==> src/rtl/hadamard8_ctrl_if.sv <==
// Stream and datapath signal bundle for the 8-point Hadamard frame sequencer.
// slave: the sequencer's view. master: the sample source, consumer and datapath side.
interface hadamard8_ctrl_if;
  logic        in_valid;
  logic        in_ready;
  logic [7:0]  in_data;
  logic        out_valid;
  logic        out_ready;
  logic [9:0]  out_data;
  logic        out_last;
  logic        hd_start;
  logic [63:0] hd_x;
  logic [79:0] hd_y;

  modport slave (
    input  in_valid, in_data, out_ready, hd_y,
    output in_ready, out_valid, out_data, out_last, hd_start, hd_x
  );

  modport master (
    output in_valid, in_data, out_ready, hd_y,
    input  in_ready, out_valid, out_data, out_last, hd_start, hd_x
  );
endinterface

==> src/rtl/hadamard8_ctrl.sv <==
// Frame sequencer for the 8-point Hadamard datapath: packs 8 serial samples, runs the
// datapath for PIPE_DEPTH cycles, captures and drains 8 results. Option: HADAMARD8_CTRL_SCALE_EN.
module hadamard8_ctrl #(
  parameter int PIPE_DEPTH = 3
) (
  input  logic             clk,
  input  logic             rst_n,
  hadamard8_ctrl_if.slave  bus,
  output logic             busy
);

  typedef enum logic [1:0] {LOAD, RUN, CAPT, DRAIN} state_t;

  state_t      state_reg;
  logic [2:0]  lidx_reg;
  logic [2:0]  oidx_reg;
  logic [1:0]  run_cnt_reg;
  logic [7:0]  x_buf [8];
  logic [9:0]  y_buf [8];

  logic        in_ready_reg;
  logic        hd_start_reg;
  logic        out_valid_reg;
  logic        out_last_reg;
  logic [9:0]  out_data_reg;

  function automatic logic [9:0] scale_result(input logic [9:0] y);
`ifdef HADAMARD8_CTRL_SCALE_EN
    return {{3{y[9]}}, y[9:3]};
`else
    return y;
`endif
  endfunction

  always_ff @(posedge clk or negedge rst_n) begin
    if (!rst_n) begin
      state_reg     <= LOAD;
      lidx_reg      <= '0;
      oidx_reg      <= '0;
      run_cnt_reg   <= '0;
      in_ready_reg  <= 1'b0;
      hd_start_reg  <= 1'b0;
      out_valid_reg <= 1'b0;
      out_last_reg  <= 1'b0;
      out_data_reg  <= '0;
      for (int i = 0; i < 8; i++) begin
        x_buf[i] <= '0;
        y_buf[i] <= '0;
      end
    end else begin
      case (state_reg)
        LOAD: begin
          in_ready_reg <= 1'b1;
          if (bus.in_valid && in_ready_reg) begin
            x_buf[lidx_reg] <= bus.in_data;
            lidx_reg        <= lidx_reg + 3'd1;
            if (lidx_reg == 3'd7) begin
              state_reg    <= RUN;
              in_ready_reg <= 1'b0;
              hd_start_reg <= 1'b1;
              run_cnt_reg  <= '0;
            end
          end
        end
        RUN: begin
          // hd_start already rose on entry, so the last enabled cycle is count PIPE_DEPTH-1
          run_cnt_reg <= run_cnt_reg + 2'd1;
          if (run_cnt_reg == 2'(PIPE_DEPTH - 1)) begin
            state_reg    <= CAPT;
            hd_start_reg <= 1'b0;
          end
        end
        CAPT: begin
          for (int i = 0; i < 8; i++) begin
            y_buf[i] <= bus.hd_y[10*i +: 10];
          end
          out_data_reg  <= scale_result(bus.hd_y[9:0]);
          out_valid_reg <= 1'b1;
          out_last_reg  <= 1'b0;
          oidx_reg      <= '0;
          state_reg     <= DRAIN;
        end
        DRAIN: begin
          if (bus.out_ready) begin
            if (oidx_reg == 3'd7) begin
              state_reg     <= LOAD;
              out_valid_reg <= 1'b0;
              out_last_reg  <= 1'b0;
              in_ready_reg  <= 1'b1;
              oidx_reg      <= '0;
            end else begin
              oidx_reg     <= oidx_reg + 3'd1;
              out_data_reg <= scale_result(y_buf[oidx_reg + 3'd1]);
              out_last_reg <= (oidx_reg == 3'd6);
            end
          end
        end
        default: state_reg <= LOAD;
      endcase
    end
  end

  generate
    for (genvar gi = 0; gi < 8; gi++) begin : g_pack_x
      assign bus.hd_x[8*gi +: 8] = x_buf[gi];
    end
  endgenerate

  assign bus.in_ready  = in_ready_reg;
  assign bus.hd_start  = hd_start_reg;
  assign bus.out_valid = out_valid_reg;
  assign bus.out_last  = out_last_reg;
  assign bus.out_data  = out_data_reg;
  assign busy          = (state_reg != LOAD) || (lidx_reg != 3'd0);

endmodule

==> src/flat_wrapper.sv <==
// flat-port wrapper written by rule: the top's interface ports become plain ports
module hadamard8_ctrl_flat 
#(
  parameter int PIPE_DEPTH = 3
)
  (clk, rst_n, busy, bus_in_valid, bus_in_data, bus_out_ready, bus_hd_y, bus_in_ready, bus_out_valid, bus_out_data, bus_out_last, bus_hd_start, bus_hd_x);
  hadamard8_ctrl_if bus_i ();
  input  logic clk;
  input  logic rst_n;
  output logic busy;
  input wire logic [$bits(bus_i.in_valid)-1:0] bus_in_valid;
  input wire logic [$bits(bus_i.in_data)-1:0] bus_in_data;
  input wire logic [$bits(bus_i.out_ready)-1:0] bus_out_ready;
  input wire logic [$bits(bus_i.hd_y)-1:0] bus_hd_y;
  output wire logic [$bits(bus_i.in_ready)-1:0] bus_in_ready;
  output wire logic [$bits(bus_i.out_valid)-1:0] bus_out_valid;
  output wire logic [$bits(bus_i.out_data)-1:0] bus_out_data;
  output wire logic [$bits(bus_i.out_last)-1:0] bus_out_last;
  output wire logic [$bits(bus_i.hd_start)-1:0] bus_hd_start;
  output wire logic [$bits(bus_i.hd_x)-1:0] bus_hd_x;
  assign bus_i.in_valid = bus_in_valid;
  assign bus_i.in_data = bus_in_data;
  assign bus_i.out_ready = bus_out_ready;
  assign bus_i.hd_y = bus_hd_y;
  assign bus_in_ready = bus_i.in_ready;
  assign bus_out_valid = bus_i.out_valid;
  assign bus_out_data = bus_i.out_data;
  assign bus_out_last = bus_i.out_last;
  assign bus_hd_start = bus_i.hd_start;
  assign bus_hd_x = bus_i.hd_x;
  hadamard8_ctrl #(.PIPE_DEPTH(PIPE_DEPTH)) u_core (.clk(clk), .rst_n(rst_n), .bus(bus_i), .busy(busy));
endmodule
==> config.mk <==
export PLATFORM = asap7
export DESIGN_NAME = hadamard8_ctrl_flat
export DESIGN_NICKNAME = d
export VERILOG_FILES = /design/src/rtl/hadamard8_ctrl_if.sv /design/src/rtl/hadamard8_ctrl.sv /design/src/flat_wrapper.sv
export SDC_FILE = /design/constraint.sdc
export NUM_CORES = 1
export LEC_CHECK = 0
export BUFFER_PORTS_ARGS = -buffer_cell BUFx2_ASAP7_75t_R
export CAP_MARGIN = 20
export CORE_ASPECT_RATIO = 0.5
export CORE_MARGIN = 1.5
export CORE_UTILIZATION = 45
export CORNER = BC
export CTS_CLUSTER_SIZE = 30
export DETAILED_ROUTE_END_ITERATION = 16
export HOLD_SLACK_MARGIN = 6.0
export PLACE_DENSITY = 0.79
export SETUP_SLACK_MARGIN = 5.0
export SYNTH_ARGS = -nofsm -noshare
export SYNTH_HDL_FRONTEND = slang
export SYNTH_SLANG_ARGS = --single-unit
==> constraint.sdc <==
# times in ps, capacitances in fF
create_clock -name clk -period 240 [get_ports clk]
set_input_delay 24 -clock clk [delete_from_list [all_inputs] [get_ports clk]]
set_output_delay 24 -clock clk [all_outputs]
set_load 3 [all_outputs]
==> asap7_excerpts/config.mk <==
# Excerpt of asap7/config.mk
# A value set with ?= is a default, which the design's own settings replace.
export DONT_USE_CELLS          = *x1p*_ASAP7* *xp*_ASAP7*
export DONT_USE_CELLS          += SDF* ICG*
export IO_PLACER_H             ?= M4
export IO_PLACER_V             ?= M5
export PLACE_DENSITY ?= 0.60
export MIN_ROUTING_LAYER       ?= M2
export MIN_CLK_ROUTING_LAYER   ?= M4
export MAX_ROUTING_LAYER       ?= M7
==> asap7_excerpts/tech.lef <==
# Excerpt of asap7/lef/asap7_tech_1x_201209.lef
LAYER M1
  TYPE ROUTING ;
  DIRECTION VERTICAL ;
  PITCH 0.036 ;
  WIDTH 0.018 ;
END M1
LAYER M2
  TYPE ROUTING ;
  DIRECTION HORIZONTAL ;
  WIDTH 0.018 ;
  PITCH 0.045 0.036 ;
END M2
LAYER M3
  TYPE ROUTING ;
  DIRECTION VERTICAL ;
  PITCH 0.036 ;
  WIDTH 0.018 ;
END M3
LAYER M4
  TYPE ROUTING ;
  DIRECTION HORIZONTAL ;
  PITCH 0.048 ;
  WIDTH 0.024 ;
END M4
LAYER M5
  TYPE ROUTING ;
  DIRECTION VERTICAL ;
  PITCH 0.048 ;
  WIDTH 0.024 ;
END M5
LAYER M6
  TYPE ROUTING ;
  DIRECTION HORIZONTAL ;
  PITCH 0.064 ;
  WIDTH 0.032 ;
END M6
LAYER M7
  TYPE ROUTING ;
  DIRECTION VERTICAL ;
  PITCH 0.064 ;
  WIDTH 0.032 ;
  TYPE ROUTING ;
  DIRECTION VERTICAL ;
END M7
# Excerpt of asap7/lef/asap7sc7p5t_28_R_1x_220121a.lef
SITE asap7sc7p5t
  CLASS CORE ;
  SIZE 0.054 BY 0.270 ;
END asap7sc7p5t
==> asap7_excerpts/setRC.tcl <==
# Excerpt of asap7/setRC.tcl
# kohm/um and fF/um, for estimates until the routed wires are extracted.
set_layer_rc -layer M2 -resistance 4.62311E-02 -capacitance 1.84542E-01
set_layer_rc -layer M3 -resistance 3.63251E-02 -capacitance 1.53955E-01
set_layer_rc -layer M4 -resistance 2.03083E-02 -capacitance 1.89434E-01
set_layer_rc -layer M5 -resistance 1.93005E-02 -capacitance 1.71593E-01
set_layer_rc -layer M6 -resistance 1.18619E-02 -capacitance 1.76146E-01
set_layer_rc -layer M7 -resistance 1.25311E-02 -capacitance 1.47030E-01
set_wire_rc -signal -resistance 3.23151E-02 -capacitance 1.73323E-01
set_wire_rc -clock -resistance 5.13971E-02 -capacitance 1.44549E-01
==> asap7_excerpts/cells.lib <==
/* Excerpt of the cell library that the flow read, with its values unchanged. Cells: for some kinds
   of gate, the type with the most total area after synthesis of run 1. It also covers part of the
   worst setup path after layout of run 1. Some of that path's arcs have their delay table, with
   only the index points near the path's slews and loads. All files have the units and conditions of
   the first. Everything else is left out. */
/* asap7/lib/NLDM/asap7sc7p5t_AO_RVT_FF_nldm_211120.lib.gz */
library (asap7sc7p5t_AO_RVT_FF_nldm_211120) {
  delay_model : table_lookup;
  capacitive_load_unit (1,ff);
  leakage_power_unit : "1pW";
  time_unit : "1ps";
  voltage_unit : "1V";
  nom_temperature : 0;
  nom_voltage : 0.77;
  operating_conditions (PVT_0P77V_0C) {
    process : 1;
    temperature : 0;
    voltage : 0.77;
  }
  cell (AO21x1_ASAP7_75t_R) {
    area : 0.08748;
    leakage_power () {
      value : 82.0151;
    }
    pin (Y) {
      direction : output;
      function : "(A1 * A2) + (B)";
    }
    pin (A1) {
      direction : input;
      capacitance : 0.620008;
      rise_capacitance : 0.620008;
      fall_capacitance : 0.611597;
    }
    pin (A2) {
      direction : input;
      capacitance : 0.634173;
      rise_capacitance : 0.634173;
      fall_capacitance : 0.634001;
    }
    pin (B) {
      direction : input;
      capacitance : 0.634463;
      rise_capacitance : 0.626818;
      fall_capacitance : 0.634463;
    }
  }
}
/* asap7/lib/NLDM/asap7sc7p5t_INVBUF_RVT_FF_nldm_220122.lib.gz */
library (asap7sc7p5t_INVBUF_RVT_FF_nldm_211120) {
  lu_table_template (delay_template_7x7_x1) {
    variable_1 : input_net_transition;
    variable_2 : total_output_net_capacitance;
  }
  cell (BUFx2_ASAP7_75t_R) {
    area : 0.0729;
    pin (Y) {
      direction : output;
      function : "A";
      timing () {
        related_pin : "A";
        timing_sense : positive_unate;
        timing_type : combinational;
        cell_fall (delay_template_7x7_x1) {
          index_1 ("10, 20, 40");
          index_2 ("2.88, 5.76");
          values ( \
            "17.2451, 21.0313", \
            "20.3794, 24.1683", \
            "25.2633, 29.1814" \
          );
        }
      }
    }
    pin (A) {
      direction : input;
      capacitance : 0.577042;
      rise_capacitance : 0.577042;
      fall_capacitance : 0.576706;
    }
  }
  cell (BUFx3_ASAP7_75t_R) {
    area : 0.08748;
    pin (Y) {
      direction : output;
      function : "A";
      timing () {
        related_pin : "A";
        timing_sense : positive_unate;
        timing_type : combinational;
        cell_rise (delay_template_7x7_x1) {
          index_1 ("20, 40");
          index_2 ("5.76, 11.52, 23.04");
          values ( \
            "20.3944, 25.6585, 35.9459", \
            "24.0605, 29.4169, 39.6587" \
          );
        }
      }
    }
    pin (A) {
      direction : input;
      capacitance : 0.693513;
      rise_capacitance : 0.693366;
      fall_capacitance : 0.693513;
    }
  }
  cell (INVx1_ASAP7_75t_R) {
    area : 0.04374;
    leakage_power () {
      value : 32.6162;
    }
    pin (Y) {
      direction : output;
      function : "!A";
      timing () {
        related_pin : "A";
        timing_sense : negative_unate;
        timing_type : combinational;
        cell_fall (delay_template_7x7_x1) {
          index_1 ("10, 20, 40");
          index_2 ("0.72, 1.44");
          values ( \
            "5.91043, 7.93671", \
            "7.4414, 10.1602", \
            "9.35102, 13.0167" \
          );
        }
      }
    }
    pin (A) {
      direction : input;
      capacitance : 0.683716;
      rise_capacitance : 0.683678;
      fall_capacitance : 0.683716;
    }
  }
}
/* asap7/lib/NLDM/asap7sc7p5t_OA_RVT_FF_nldm_211120.lib.gz */
library (asap7sc7p5t_OA_RVT_FF_nldm_211120) {
  cell (OA21x2_ASAP7_75t_R) {
    area : 0.10206;
    leakage_power () {
      value : 118.393;
    }
    pin (Y) {
      direction : output;
      function : "(A1 * B) + (A2 * B)";
    }
    pin (A1) {
      direction : input;
      capacitance : 0.618357;
      rise_capacitance : 0.61012;
      fall_capacitance : 0.618357;
    }
    pin (A2) {
      direction : input;
      capacitance : 0.64849;
      rise_capacitance : 0.64849;
      fall_capacitance : 0.648421;
    }
    pin (B) {
      direction : input;
      capacitance : 0.636321;
      rise_capacitance : 0.636321;
      fall_capacitance : 0.629252;
    }
  }
}
/* asap7/lib/NLDM/asap7sc7p5t_SIMPLE_RVT_FF_nldm_211120.lib.gz */
library (asap7sc7p5t_SIMPLE_RVT_FF_nldm_250407) {
  lu_table_template (delay_template_7x7) {
    variable_1 : input_net_transition;
    variable_2 : total_output_net_capacitance;
  }
  cell (AND5x1_ASAP7_75t_R) {
    area : 0.11664;
    pin (Y) {
      direction : output;
      function : "(A * B * C * D * E)";
      timing () {
        related_pin : "E";
        timing_sense : positive_unate;
        timing_type : combinational;
        cell_rise (delay_template_7x7) {
          index_1 ("20, 40, 80");
          index_2 ("5.76, 11.52");
          values ( \
            "44.9093, 60.8201", \
            "46.409, 62.3741", \
            "48.3382, 64.4848" \
          );
        }
      }
    }
    pin (A) {
      direction : input;
      capacitance : 0.565781;
      rise_capacitance : 0.563914;
      fall_capacitance : 0.565781;
    }
    pin (B) {
      direction : input;
      capacitance : 0.521039;
      rise_capacitance : 0.521039;
      fall_capacitance : 0.510908;
    }
    pin (C) {
      direction : input;
      capacitance : 0.519626;
      rise_capacitance : 0.519626;
      fall_capacitance : 0.508592;
    }
    pin (D) {
      direction : input;
      capacitance : 0.519304;
      rise_capacitance : 0.519304;
      fall_capacitance : 0.507665;
    }
    pin (E) {
      direction : input;
      capacitance : 0.560405;
      rise_capacitance : 0.560405;
      fall_capacitance : 0.547897;
    }
  }
  cell (NOR2x1_ASAP7_75t_R) {
    area : 0.08748;
    cell_leakage_power : 45.8729;
    leakage_power () {
      value : 45.8729;
    }
    pin (Y) {
      direction : output;
      function : "(!A * !B)";
    }
    pin (A) {
      direction : input;
      capacitance : 1.08944;
      rise_capacitance : 1.05275;
      fall_capacitance : 1.08944;
    }
    pin (B) {
      direction : input;
      capacitance : 1.10419;
      rise_capacitance : 1.10419;
      fall_capacitance : 1.10223;
    }
  }
}
/* asap7/lib/NLDM/asap7sc7p5t_SEQ_RVT_FF_nldm_220123.lib */
library (asap7sc7p5t_SEQ_RVT_FF_nldm_220123) {
  lu_table_template (delay_template_7x7) {
    variable_1 : input_net_transition;
    variable_2 : total_output_net_capacitance;
  }
  cell (DFFASRHQNx1_ASAP7_75t_R) {
    area : 0.37908;
    leakage_power () {
      value : 190.671;
    }
    pin (QN) {
      direction : output;
      function : "IQN";
      timing () {
        related_pin : "CLK";
        timing_sense : non_unate;
        timing_type : rising_edge;
        cell_rise (delay_template_7x7) {
          index_1 ("5, 10");
          index_2 ("2.88, 5.76");
          values ( \
            "46.3054, 55.9834", \
            "47.8334, 57.5094" \
          );
        }
      }
    }
    pin (CLK) {
      direction : input;
      capacitance : 0.503152;
      rise_capacitance : 0.503152;
      fall_capacitance : 0.502958;
    }
    pin (D) {
      direction : input;
      capacitance : 0.623429;
      rise_capacitance : 0.623429;
      fall_capacitance : 0.620511;
    }
    pin (RESETN) {
      direction : input;
      capacitance : 0.802909;
      rise_capacitance : 0.802909;
      fall_capacitance : 0.800303;
    }
    pin (SETN) {
      direction : input;
      capacitance : 1.16446;
      rise_capacitance : 1.16211;
      fall_capacitance : 1.16446;
    }
    ff (IQN,IQNN) {
      clear : "!SETN";
      clocked_on : "CLK";
      next_state : "!D";
      preset : "!RESETN";
    }
  }
}
# == Word-level counts from Yosys, hierarchy flattened ==
# Index checks and enable logic that the tools add are counted.
# Widths: inputs -> output; s select.
# op_classes
n_addsub,3
magnitude_cmp,3
n_eq_ne,13
mux,36
n_bitwise,2
n_reduce_logical,17
# op_table
operator,n
$bwmux 64,1
$mux 10,4
$bmux 10 s3,1
$demux 8 s3,1
$pmux 10 s2,1
$mux 2,7
$reduce_and 3->1,4
$mux 1,11
$eq 3x3->1 const B,3
$ge 4x4->1 const B,2
$mux 8,1
$ne 2x1->1 const B,4
$not 3->4,2
$pmux 1 s2,4
$pmux 2 s4,1
$reduce_bool 2->1,4
$add 3x1->3 const B,2
$eq 2x2->1 const B,3
$mux 3,2
$pmux 3 s2,1
$reduce_and 5->1,1
$lt 4x1->1 const B,1
$ne 2x2->1 const B,2
$pmux 2 s2,1
other kinds (8),10
# word_totals
regBits,168
input_bits,92
wordCells,99

# == Logic depth before layout (Yosys ltp) ==
# Gate-level depths: netlist of run 1.
# depth
word_depth,8
mapped_depth,9
mapped_depth_nobuf,5

# == Worst setup path before layout of run 1 ==
# No wires, ideal clock.
# synth_path
kind,reg2reg
from,register u_core.state_reg[1]
to,register u_core.x_buf (netlist bit u_core.bus.hd_x[33])
setup_time_ps,14.6
t_arrival_ps,186.5
path_slack_ps,38.9
path_stages_with_launch,10
path_buffers,4
period_less_slack_ps,201.1
path_cell_list,DFFASRHQNx1 BUFx6f NAND2x2 OR3x1 BUFx6f OR4x1 BUFx6f BUFx12f NAND2x1 OA21x2
# synth_via
elab_chain_cells,2
# synth_rtl
element,line_no,source
"start, declared",hadamard8_ctrl.sv:14,state_t state_reg;
"start signal, assigned",hadamard8_ctrl.sv:37,state_reg <= LOAD;
"start signal, assigned",hadamard8_ctrl.sv:58,state_reg <= RUN;
"start signal, assigned",hadamard8_ctrl.sv:69,state_reg <= CAPT;
$logic_not 2->1,hadamard8_ctrl.sv:51,case (state_reg)
$reduce_and 2->1 (no line),n/a,
"end signal, assigned by index",hadamard8_ctrl.sv:55,x_buf[lidx_reg] <= bus.in_data;
"end, declared",hadamard8_ctrl.sv:18,logic [7:0] x_buf [8];
# No other way between the ends.
# A chain may end at the register's enable or synchronous reset.

# == Worst setup path in the final report of run 1 ==
# layout_path
from,register u_core.state_reg[0]
to,output port busy
# layout_via
elab_chain_cells,2
# layout_rtl
element,line_no,source
$reduce_bool 2->1,hadamard8_ctrl.sv:114,assign busy = (state_reg != LOAD) || (lidx_reg != 3'd0);
$logic_or 1x1->1,hadamard8_ctrl.sv:114,
"end, declared",flat_wrapper.sv:10,output logic busy;
# No other way between the ends.

# == Cells and area after synthesis of run 1, for the excerpt's cell types ==
# synth_cells_by_type
cell_type,n,area_um2
DFFASRHQNx1,168,63.685
AO21x1,155,13.559
NOR2x1,107,9.360
INVx1,94,4.112
OA21x2,35,3.572
BUFx2,34,2.479
BUFx3,7,0.612
AND5x1,1,0.117
other types (22),167,19.275
total,768,116.771

# == Cell delays on the worst setup path of the routed design of run 1 ==
# Loads are pin plus wire capacitance. Wire resistance can move a delay away from a plain table lookup.
# layout_launch
kind,reg2out
launch_clock_arrival_ps,58.9
# layout_path_arcs
cell_type,arc,edges,wire_delay_in_ps,input_transition_ps,output_load_fF,cell_delay_ps
DFFASRHQNx1,CLK to QN,rise to rise,0.0,9.6,3.04,48.1
BUFx3,A to Y,rise to rise,0.2,28.7,11.99,26.3
AND5x1,E to Y,rise to rise,0.2,29.4,1.84,34.7
INVx1,A to Y,rise to fall,0.1,19.1,1.41,9.7
BUFx2,A to Y,fall to fall,0.3,11.9,3.34,18.3
# layout_path_end
t_arrival_ps,197.3
t_required_ps,216.0
path_slack_ps,18.7

==> flow_summary.ini, run 1 <==
[status]
status = complete, no violations

[placement]
io_buffers = 170
placed_cell_area_um2 = 137
dpl.hpwl_um = 1960
gp_congestion = 0.568

[cts]
clock-sinks = 168
insertion_delay_ps = 61
cts_tree = done
cts_resized = 0
clockRootBuffer = BUFx8
cts_buffer_depth = 2
cts_max_level = 4
path_clk_slew_ps = 10
numCtsBuffers = 17

[grt]
grt_pass1_wl_um = 4700
gr-usage-m3_pct = 21.1
first_global_vias = 9114
grtUsageTotal_pct = 9.73
grt_overflow = 0
grt_start_max_net_pins = 35
m2_usage_pct = 20.3
grt.busiest_layer = M3
use_m4_pct = 2.57

[synthesis]
synth_top_area_share_pct = 54.5
async_reset_ff_share_pct = 100
syn_avg_cell_area_um2 = 0.152
post-synth-top-area-cell = DFFASRHQNx1
syn_area_um2 = 117
synthTopCellsByCount = DFFASRHQNx1 (168), AO21x1 (155), NOR2x1 (107)
synth-seq-cells = 168
netlist-cell-type-count = 30
synthCells = 768
yosysSeqAreaShare_pct = 54.5
synth_top_flop_cell = DFFASRHQNx1
synth.most_common_cell = DFFASRHQNx1
synth.top_cells.by_area = DFFASRHQNx1 (55%), AO21x1 (12%), NOR2x1 (8.0%)
yosys_warnings = 1

[timing]
slew_headroom_pct = 62.8
tightest_slew_ps = 119
hold_violations = 0
finalSetupViolations = 0
period_minus_slack_ps = 221
fin_hold_ws_ps = 9.18
fin_crit_sh_pct = 92.2
fin_skew_ps = 5.56
final.setup.tns_ps = 0
max_freq_mhz = 4520
rsz0062_at_grt = false
maxSlewViolCount = 0

[cells_and_area]
drive_gt1_share_pct = 43.5
final_area_um2 = 164
areaGrowthSynthToFinish_pct = 40.7
antenna_cells_inserted = 0
nets = 1467
largest_reg_flops = 80

[floorplan]
die_area_um2 = 371
coreArea_um2 = 252
die_w_um = 25.8
ios = 171
initial_core_util_pct = 46.4
die_h_um = 14.4
rows = 41

[route]
drc = 0
postRouteAntennaNets = 0
wl_um = 3000
drtIter0Drc = 306
first_pass_iters = 5
vias = 9753
wl_per_cell_um = 2.04
vias_per_cell = 6.64

[critical_path]
cp_slowest_cell = DFFASRHQNx1
path_max_fanout = 12
worstSetupPathType = flop to output pin
crit_required_ps = 216
crit_family = buffers and inverters
arrival_ps = 197
setup.worst_path.end_class = output pin
max_stage_delay_ps = 48
startpoint_type = flop
cp_cell_sequence = BUFx3 > AND5x1 > INVx1 > BUFx2
crit_buf_inv = 3

[run]
max-cap-violations = 0

[power]
power_per_cell_area_nw_per_um2 = 33200
p_leak_nw = 85.9
vdd_drop_max_mv = 15.4

[min_path]
hp-class = primary input to flop
[report_power, final]
| part | leakage (nW) | total (mW) | switching (mW) | internal, mW |
|---|---|---|---|---|
| combinational | 58.6 | 2.37 | 1.04 | 1.33 |
| sequential | 20.2 | 1.82 | 0.301 | 1.52 |
| clock | 7.12 | 1.28 | 0.449 | 0.827 |
[tightest hold or removal path: cells and delay by family]
| family | cells | cell delay (ps) |
|---|---|---|
| compound gates | 2 | 16 |
| buf+inv | 3 | 38 |
[stage by stage]
step,power (mW),setup WS (ps),utilization (%),instances
after floorplan,3.41,38.9,-,935
after global placement,3.71,31.6,54.5,1167
after detailed placement,3.73,30.6,54.5,1167
after CTS,5.40,14.5,64.5,1440
after global routing,5.61,11.6,65.3,1469
final,5.46,18.7,65.3,1469
[layout by cell type, fill, tap and decap left out, drive strengths merged]
master / n
XNOR2: 4
INV: 99
XOR2: 1
OA21: 35
OA211: 4
TIEHI: 168
AND3: 8
OR2: 5
OA222: 17
OR4: 6
AOI22: 9
AO32: 3
DFFASRHQN: 168
AO21: 155
NOR2: 107
AND4: 2
OR3: 6
AND5: 3
OAI21: 13
BUF: 499
NAND2: 41
AND2: 30
AOI21: 3
AO221: 1
[kinds of logic (layout without fill, tap and decap cells)]
group           count (synthesis)  count (layout)  share of synthesized area [%]
compound gates                240             240                           20.8
simple gates                  208             208                           16.1
flops                         168             168                           54.5
buf+inv                       146             598                           7.87
xor+xnor                        5               5                          0.687
other cells                     1             168                         0.0375
[metal layers]
metal	up-vias	routed length, um
M4	170	319
M2	5247	971
M5	0	141
M7	-	0
M6	0	0
M3	772	1570
M1	3564	-
[worst paths after layout]
path | slack [ps] | end | startpoint | depth (start not counted)
min in group asynchronous | 20 | u_core.bus.hd_x[27] | rst_n | 5
max in group asynchronous | 167 | u_core.lidx_reg[2] | rst_n | 5
hold / removal | 9 | u_core.bus.out_data[8] | bus_hd_y[8] | 5
hold reg to reg | 38 | u_core.bus.hd_start | u_core.bus.hd_start | 1
setup / recovery | 19 | busy | u_core.state_reg[0] | 4
setup reg to reg | 20 | u_core.y_buf[28] | u_core.state_reg[0] | 6
[area by class of cell]
class | instances | area [um^2]
multi-input cells | 453 | 43.9
repair buffers | 472 | 35.5
clock buffers | 27 | 6.98
fillers | 1117 | 87.3
inverters | 95 | 4.17
clock inverters | 4 | 0.335
tie cells | 168 | 7.35
flip-flops and latches | 168 | 63.7
well taps | 82 | 2.39
[repair_timing]
action                                 CTS  global route
hold buffers                           242            29
setup buffers                            0             0
endpoints found under the hold margin  188            76
Note: power is estimated with default switching activity, not from simulation.
==> inputs of run 2 (changes only) <==
- CORE_MARGIN: 1.5 -> 1
==> run 2 against run 1 <==
  * Critical path type unchanged
  * Clock skew down 0.19 ps
  * Maximum frequency up 0.60%
  * Die area down 11%
  * Largest power group unchanged
  * Flip-flop and latch count unchanged
  * Clock power about the same
  * First-iteration DRC count down 19%
  * Register-to-register slack better by 2 ps
  * Via count down 0.96%
==> flow_summary.ini, run 2 (synthesized netlist as in run 1, its figures left out) <==
[status]
status = complete, no violations

[critical_path]
startpoint_type = flop
worstSetupPathType = flop to output pin
path_max_fanout = 12
crit_required_ps = 216
setup.worst_path.end_class = output pin
arrival_ps = 196

[route]
drtIter0Drc = 247
wl_m4_um = 340
wl_um = 2890
vias_per_cell = 6.58
postRouteAntennaNets = 0
drt-m2-wl_um = 952
first_pass_iters = 4
drc = 0
wl_per_cell_um = 1.97
routed-wl-m3_um = 1470
vias = 9659

[cells_and_area]
final_common_cell = BUFx2
final_area_um2 = 164
antenna_cells_inserted = 0
nets = 1466
layout_common_cells = BUFx2 (440), DFFASRHQNx1 (168), TIEHIx1 (168)
fillers = 1134
largest_reg_flops = 80
drive_gt1_share_pct = 43.5
post-route-util_pct = 65.2
areaGrowthSynthToFinish_pct = 40.4
layout.cells.non_filler = 1469

[timing]
rsz0062_at_grt = false
maxSlewViolCount = 0
fin_crit_sh_pct = 91.7
fin_skew_ps = 5.37
slew_headroom_pct = 51.9
tightest_slew_ps = 154
finalSetupViolations = 0
period_minus_slack_ps = 220
fin_hold_ws_ps = 9.49
final.setup.tns_ps = 0
hold_violations = 0
max_freq_mhz = 4550

[placement]
gp_congestion = 0.574
placed_cell_area_um2 = 137
io_buffers = 170
dpl.hpwl_um = 1870
dp.cells = 1167

[cts]
path_clk_slew_ps = 10
insertion_delay_ps = 61
cts_max_level = 4
clockRootBuffer = BUFx8
cts_tree = done
cts_resized = 0
cts.hold.buffers_added = 242
cts_buffer_depth = 2
cts_setup_buffers = 0
numCtsBuffers = 17
clock-sinks = 168

[run]
max-cap-violations = 0

[floorplan]
die_h_um = 13.4
coreArea_um2 = 252
initial_core_util_pct = 46.4
rows = 41
die_w_um = 24.8
die_area_um2 = 332
ios = 171

[power]
vdd_drop_max_mv = 13.3
power_per_cell_area_nw_per_um2 = 33000
p_leak_nw = 85.4

[min_path]
hp-class = primary input to flop

[grt]
grt_pass1_wl_um = 4530
grt_start_max_net_pins = 53
grt_overflow = 0
first_global_vias = 9082
grtUsageTotal_pct = 10.7
run 2: cell types whose count changed in the layout (fill, tap and decap cells not counted), sizes merged:
cell / delta
BUF: -5
INV: +5
run 2: through the flow:
step / setup WS, ps / power (mW)
after detailed placement: 27.6 / 3.72
final: 20.0 / 5.42
after CTS: 16.9 / 5.36
after global routing: 10.7 / 5.57
after global placement: 31.6 / 3.69
after floorplan: 38.9 / 3.41
run 2: path summary, 6_finish.rpt:
check / start / endpoint / slack [ps] / cells after the start
max: u_core.state_reg[0] / busy / 20 / 4
min: bus_hd_y[8] / u_core.bus.out_data[8] / 9 / 5
max reg2reg: u_core.state_reg[0] / u_core.bus.hd_x[39] / 23 / 5
min reg2reg: u_core.y_buf[78] / u_core.y_buf[78] / 39 / 1
max in group asynchronous: rst_n / u_core.bus.out_last / 160 / 4
min in group asynchronous: rst_n / u_core.y_buf[73] / 12 / 4
run 2: power breakdown:
| part | total (mW) | switching [mW] | internal [mW] |
|---|---|---|---|
| sequential | 1.80 | 0.282 | 1.51 |
| clock | 1.26 | 0.465 | 0.790 |
| combinational | 2.37 | 1.05 | 1.32 |
run 2: cell type report:
type	instances	area [um^2]	share of cell area, %
clock buffers	23	6.49	3.96
clock inverters	9	0.729	0.445
inverters	95	4.17	2.54
multi-input cells	453	43.9	26.8
flip-flops and latches	168	63.7	38.8
well taps	82	2.39	1.46
tie cells	168	7.35	4.48
repair buffers	471	35.3	21.5
run 2: metal layers:
layer / track usage (%) / part of all wire (%)
M7: 0 / 0
M6: 0 / 0
M5: 4.26 / 4.5
M4: 2.94 / 12
M3: 22.1 / 51
M2: 23.2 / 33
run 2: critical path, stage by stage, from the launching register on:
cell and delay (ps):
DFFASRHQNx1 48, BUFx3 26, AND5x1 34, INVx1 9
BUFx2 18
==> inputs of run 3 (changes only) <==
- CTS_BUF_LIST: unset -> BUFx4_ASAP7_75t_R BUFx8_ASAP7_75t_R
==> run 3 against run 2 <==
  * Die area is the same
  * Hold slack lost 0.71 ps
  * Total power shrank 16%
  * Cell count shrank 6.5%
  * First-iteration DRC count grew 4.0%
  * Wire length shrank 7.5%
  * Combinational power shrank 16%
  * Clock power shrank 39%
  * Register-to-register slack is essentially flat
  * Critical path type is now flop to flop
  * Highest routed layer unchanged
==> flow_summary.ini, run 3 (synthesized netlist as in run 1, its figures left out) <==
[status]
status = complete, no violations

[critical_path]
startpoint_type = flop
cp_slowest_cell = OR4x1
r2r_cells = 5
r2r-start = u_core.state_reg[0]
r2r-end = u_core.bus.hd_x[15]
cp_cell_sequence = NAND2x2 > OR3x1 > OR4x1 > NAND2x1 > OA21x2
crit_required_ps = 274
max_stage_delay_ps = 64
path_max_fanout = 14
arrival_ps = 251
worstSetupPathType = flop to flop
setup.worst_path.end_class = flop
regToRegSetupSlack_ps = 23

[grt]
first_global_vias = 8626
grt_overflow = 0
grtUsageTotal_pct = 10.0
grt_start_max_net_pins = 51
grt_pass1_wl_um = 4260

[route]
drtIter0Drc = 257
vias = 9143
drt-m2-wl_um = 935
wl_um = 2670
vias_per_cell = 6.65
wl_m4_um = 294
wl_per_cell_um = 1.94
drc = 0
postRouteAntennaNets = 0
routed-wl-m3_um = 1320
first_pass_iters = 3

[placement]
dp.cells = 1167
gp_congestion = 0.574
io_buffers = 170
dpl.hpwl_um = 1870

[cts]
numCtsBuffers = 17
cts_max_level = 4
clock-sinks = 168
cts_tree = done
cts_resized = 0
cts_buffer_depth = 2
insertion_delay_ps = 51
path_clk_slew_ps = 14
clockRootBuffer = BUFx8

[cells_and_area]
final_common_cell = BUFx2
areaGrowthSynthToFinish_pct = 31.9
antenna_cells_inserted = 0
layout_common_cells = BUFx2 (344), DFFASRHQNx1 (168), TIEHIx1 (168)
nets = 1371
drive_gt1_share_pct = 39.3
layout.cells.non_filler = 1374
largest_reg_flops = 80

[floorplan]
coreArea_um2 = 252
die_h_um = 13.4
rows = 41
initial_core_util_pct = 46.4
ios = 171
die_area_um2 = 332
die_w_um = 24.8

[timing]
maxSlewViolCount = 0
max_freq_mhz = 4600
slew_headroom_pct = 57.5
fin_crit_sh_pct = 90.6
hold_violations = 0
finalSetupViolations = 0
period_minus_slack_ps = 217
final.setup.tns_ps = 0
fin_skew_ps = 5.45
rsz0062_at_grt = false
tightest_slew_ps = 136

[min_path]
hp-class = primary input to flop
whs_path_depth = 4
min_from = bus_hd_y[19]
holdPathEnd = u_core.y_buf[69]

[run]
max-cap-violations = 0

[power]
vdd_drop_max_mv = 10.1
p_leak_nw = 77.7
power_per_cell_area_nw_per_um2 = 29500
run 3: timing repair:
item	CTS	global route
endpoints found under the hold margin	203	3
setup buffers	0	0
hold buffers	172	3
endpoints found under the setup margin	0	0
run 3: how the worst max path moves through the flow:
stage                             start                   to  slack, ps  cells after the start
finish              u_core.state_reg[0]  u_core.bus.hd_x[15]         23                      5
global route        u_core.state_reg[0]  u_core.bus.hd_x[15]         17                      5
CTS                 u_core.state_reg[0]  u_core.bus.hd_x[14]         25                      5
detailed placement  u_core.state_reg[0]  u_core.bus.hd_x[15]         28                      5
global placement    u_core.state_reg[0]  u_core.bus.hd_x[10]         32                      5
floorplan           u_core.state_reg[1]  u_core.bus.hd_x[33]         39                      9
run 3: per-layer routing:
metal  GRT usage [%]  vias up  share of wire [%]
M1                 -     3373                  -
M2              22.6     4927                 35
M3              20.4      697                 50
M4              2.96      146                 11
M5              3.33        0                4.4
M6                 0        0                  0
M7                 0        -                  0
run 3: per-stage QoR:
step           instance area [um^2]  hold WS [ps]  setup slack, ps  total power [mW]  utilization (%)
3_3_place_gp                    137          38.0             31.6              3.69             54.5
4_1_cts                         154          7.33             24.9              4.54             61.1
2_1_floorplan                   124          7.10             38.9              3.41                -
5_1_grt                         154          6.01             17.2              4.69             61.2
6_report                        154          8.78             22.5              4.55             61.2
3_5_place_dp                    137          38.2             27.6              3.72             54.5
run 3: critical path: cells and delay by family (launching register included):
family           cells  cell delay, ps
AND/OR/NAND/NOR      4             132
AO/OA/AOI/OAI        1              18
flip-flops           1              49
run 3: final cells by class:
cell class	count	area, um^2
Tie cell	168	7.35
Timing Repair Buffer	376	28.3
Sequential cell	168	63.7
Multi-Input combinational cell	453	43.9
Clock inverter	13	0.962
Clock buffer	19	3.25
Tap cell	82	2.39
Inverter	95	4.17
Fill cell	1233	97.6
run 3: where the power goes:
part,internal [mW],total (mW),switching (mW),leakage (nW)
Sequential,1.51,1.79,0.279,20.2
Combinational,1.05,1.99,0.943,54.0
Clock,0.373,0.766,0.393,3.47
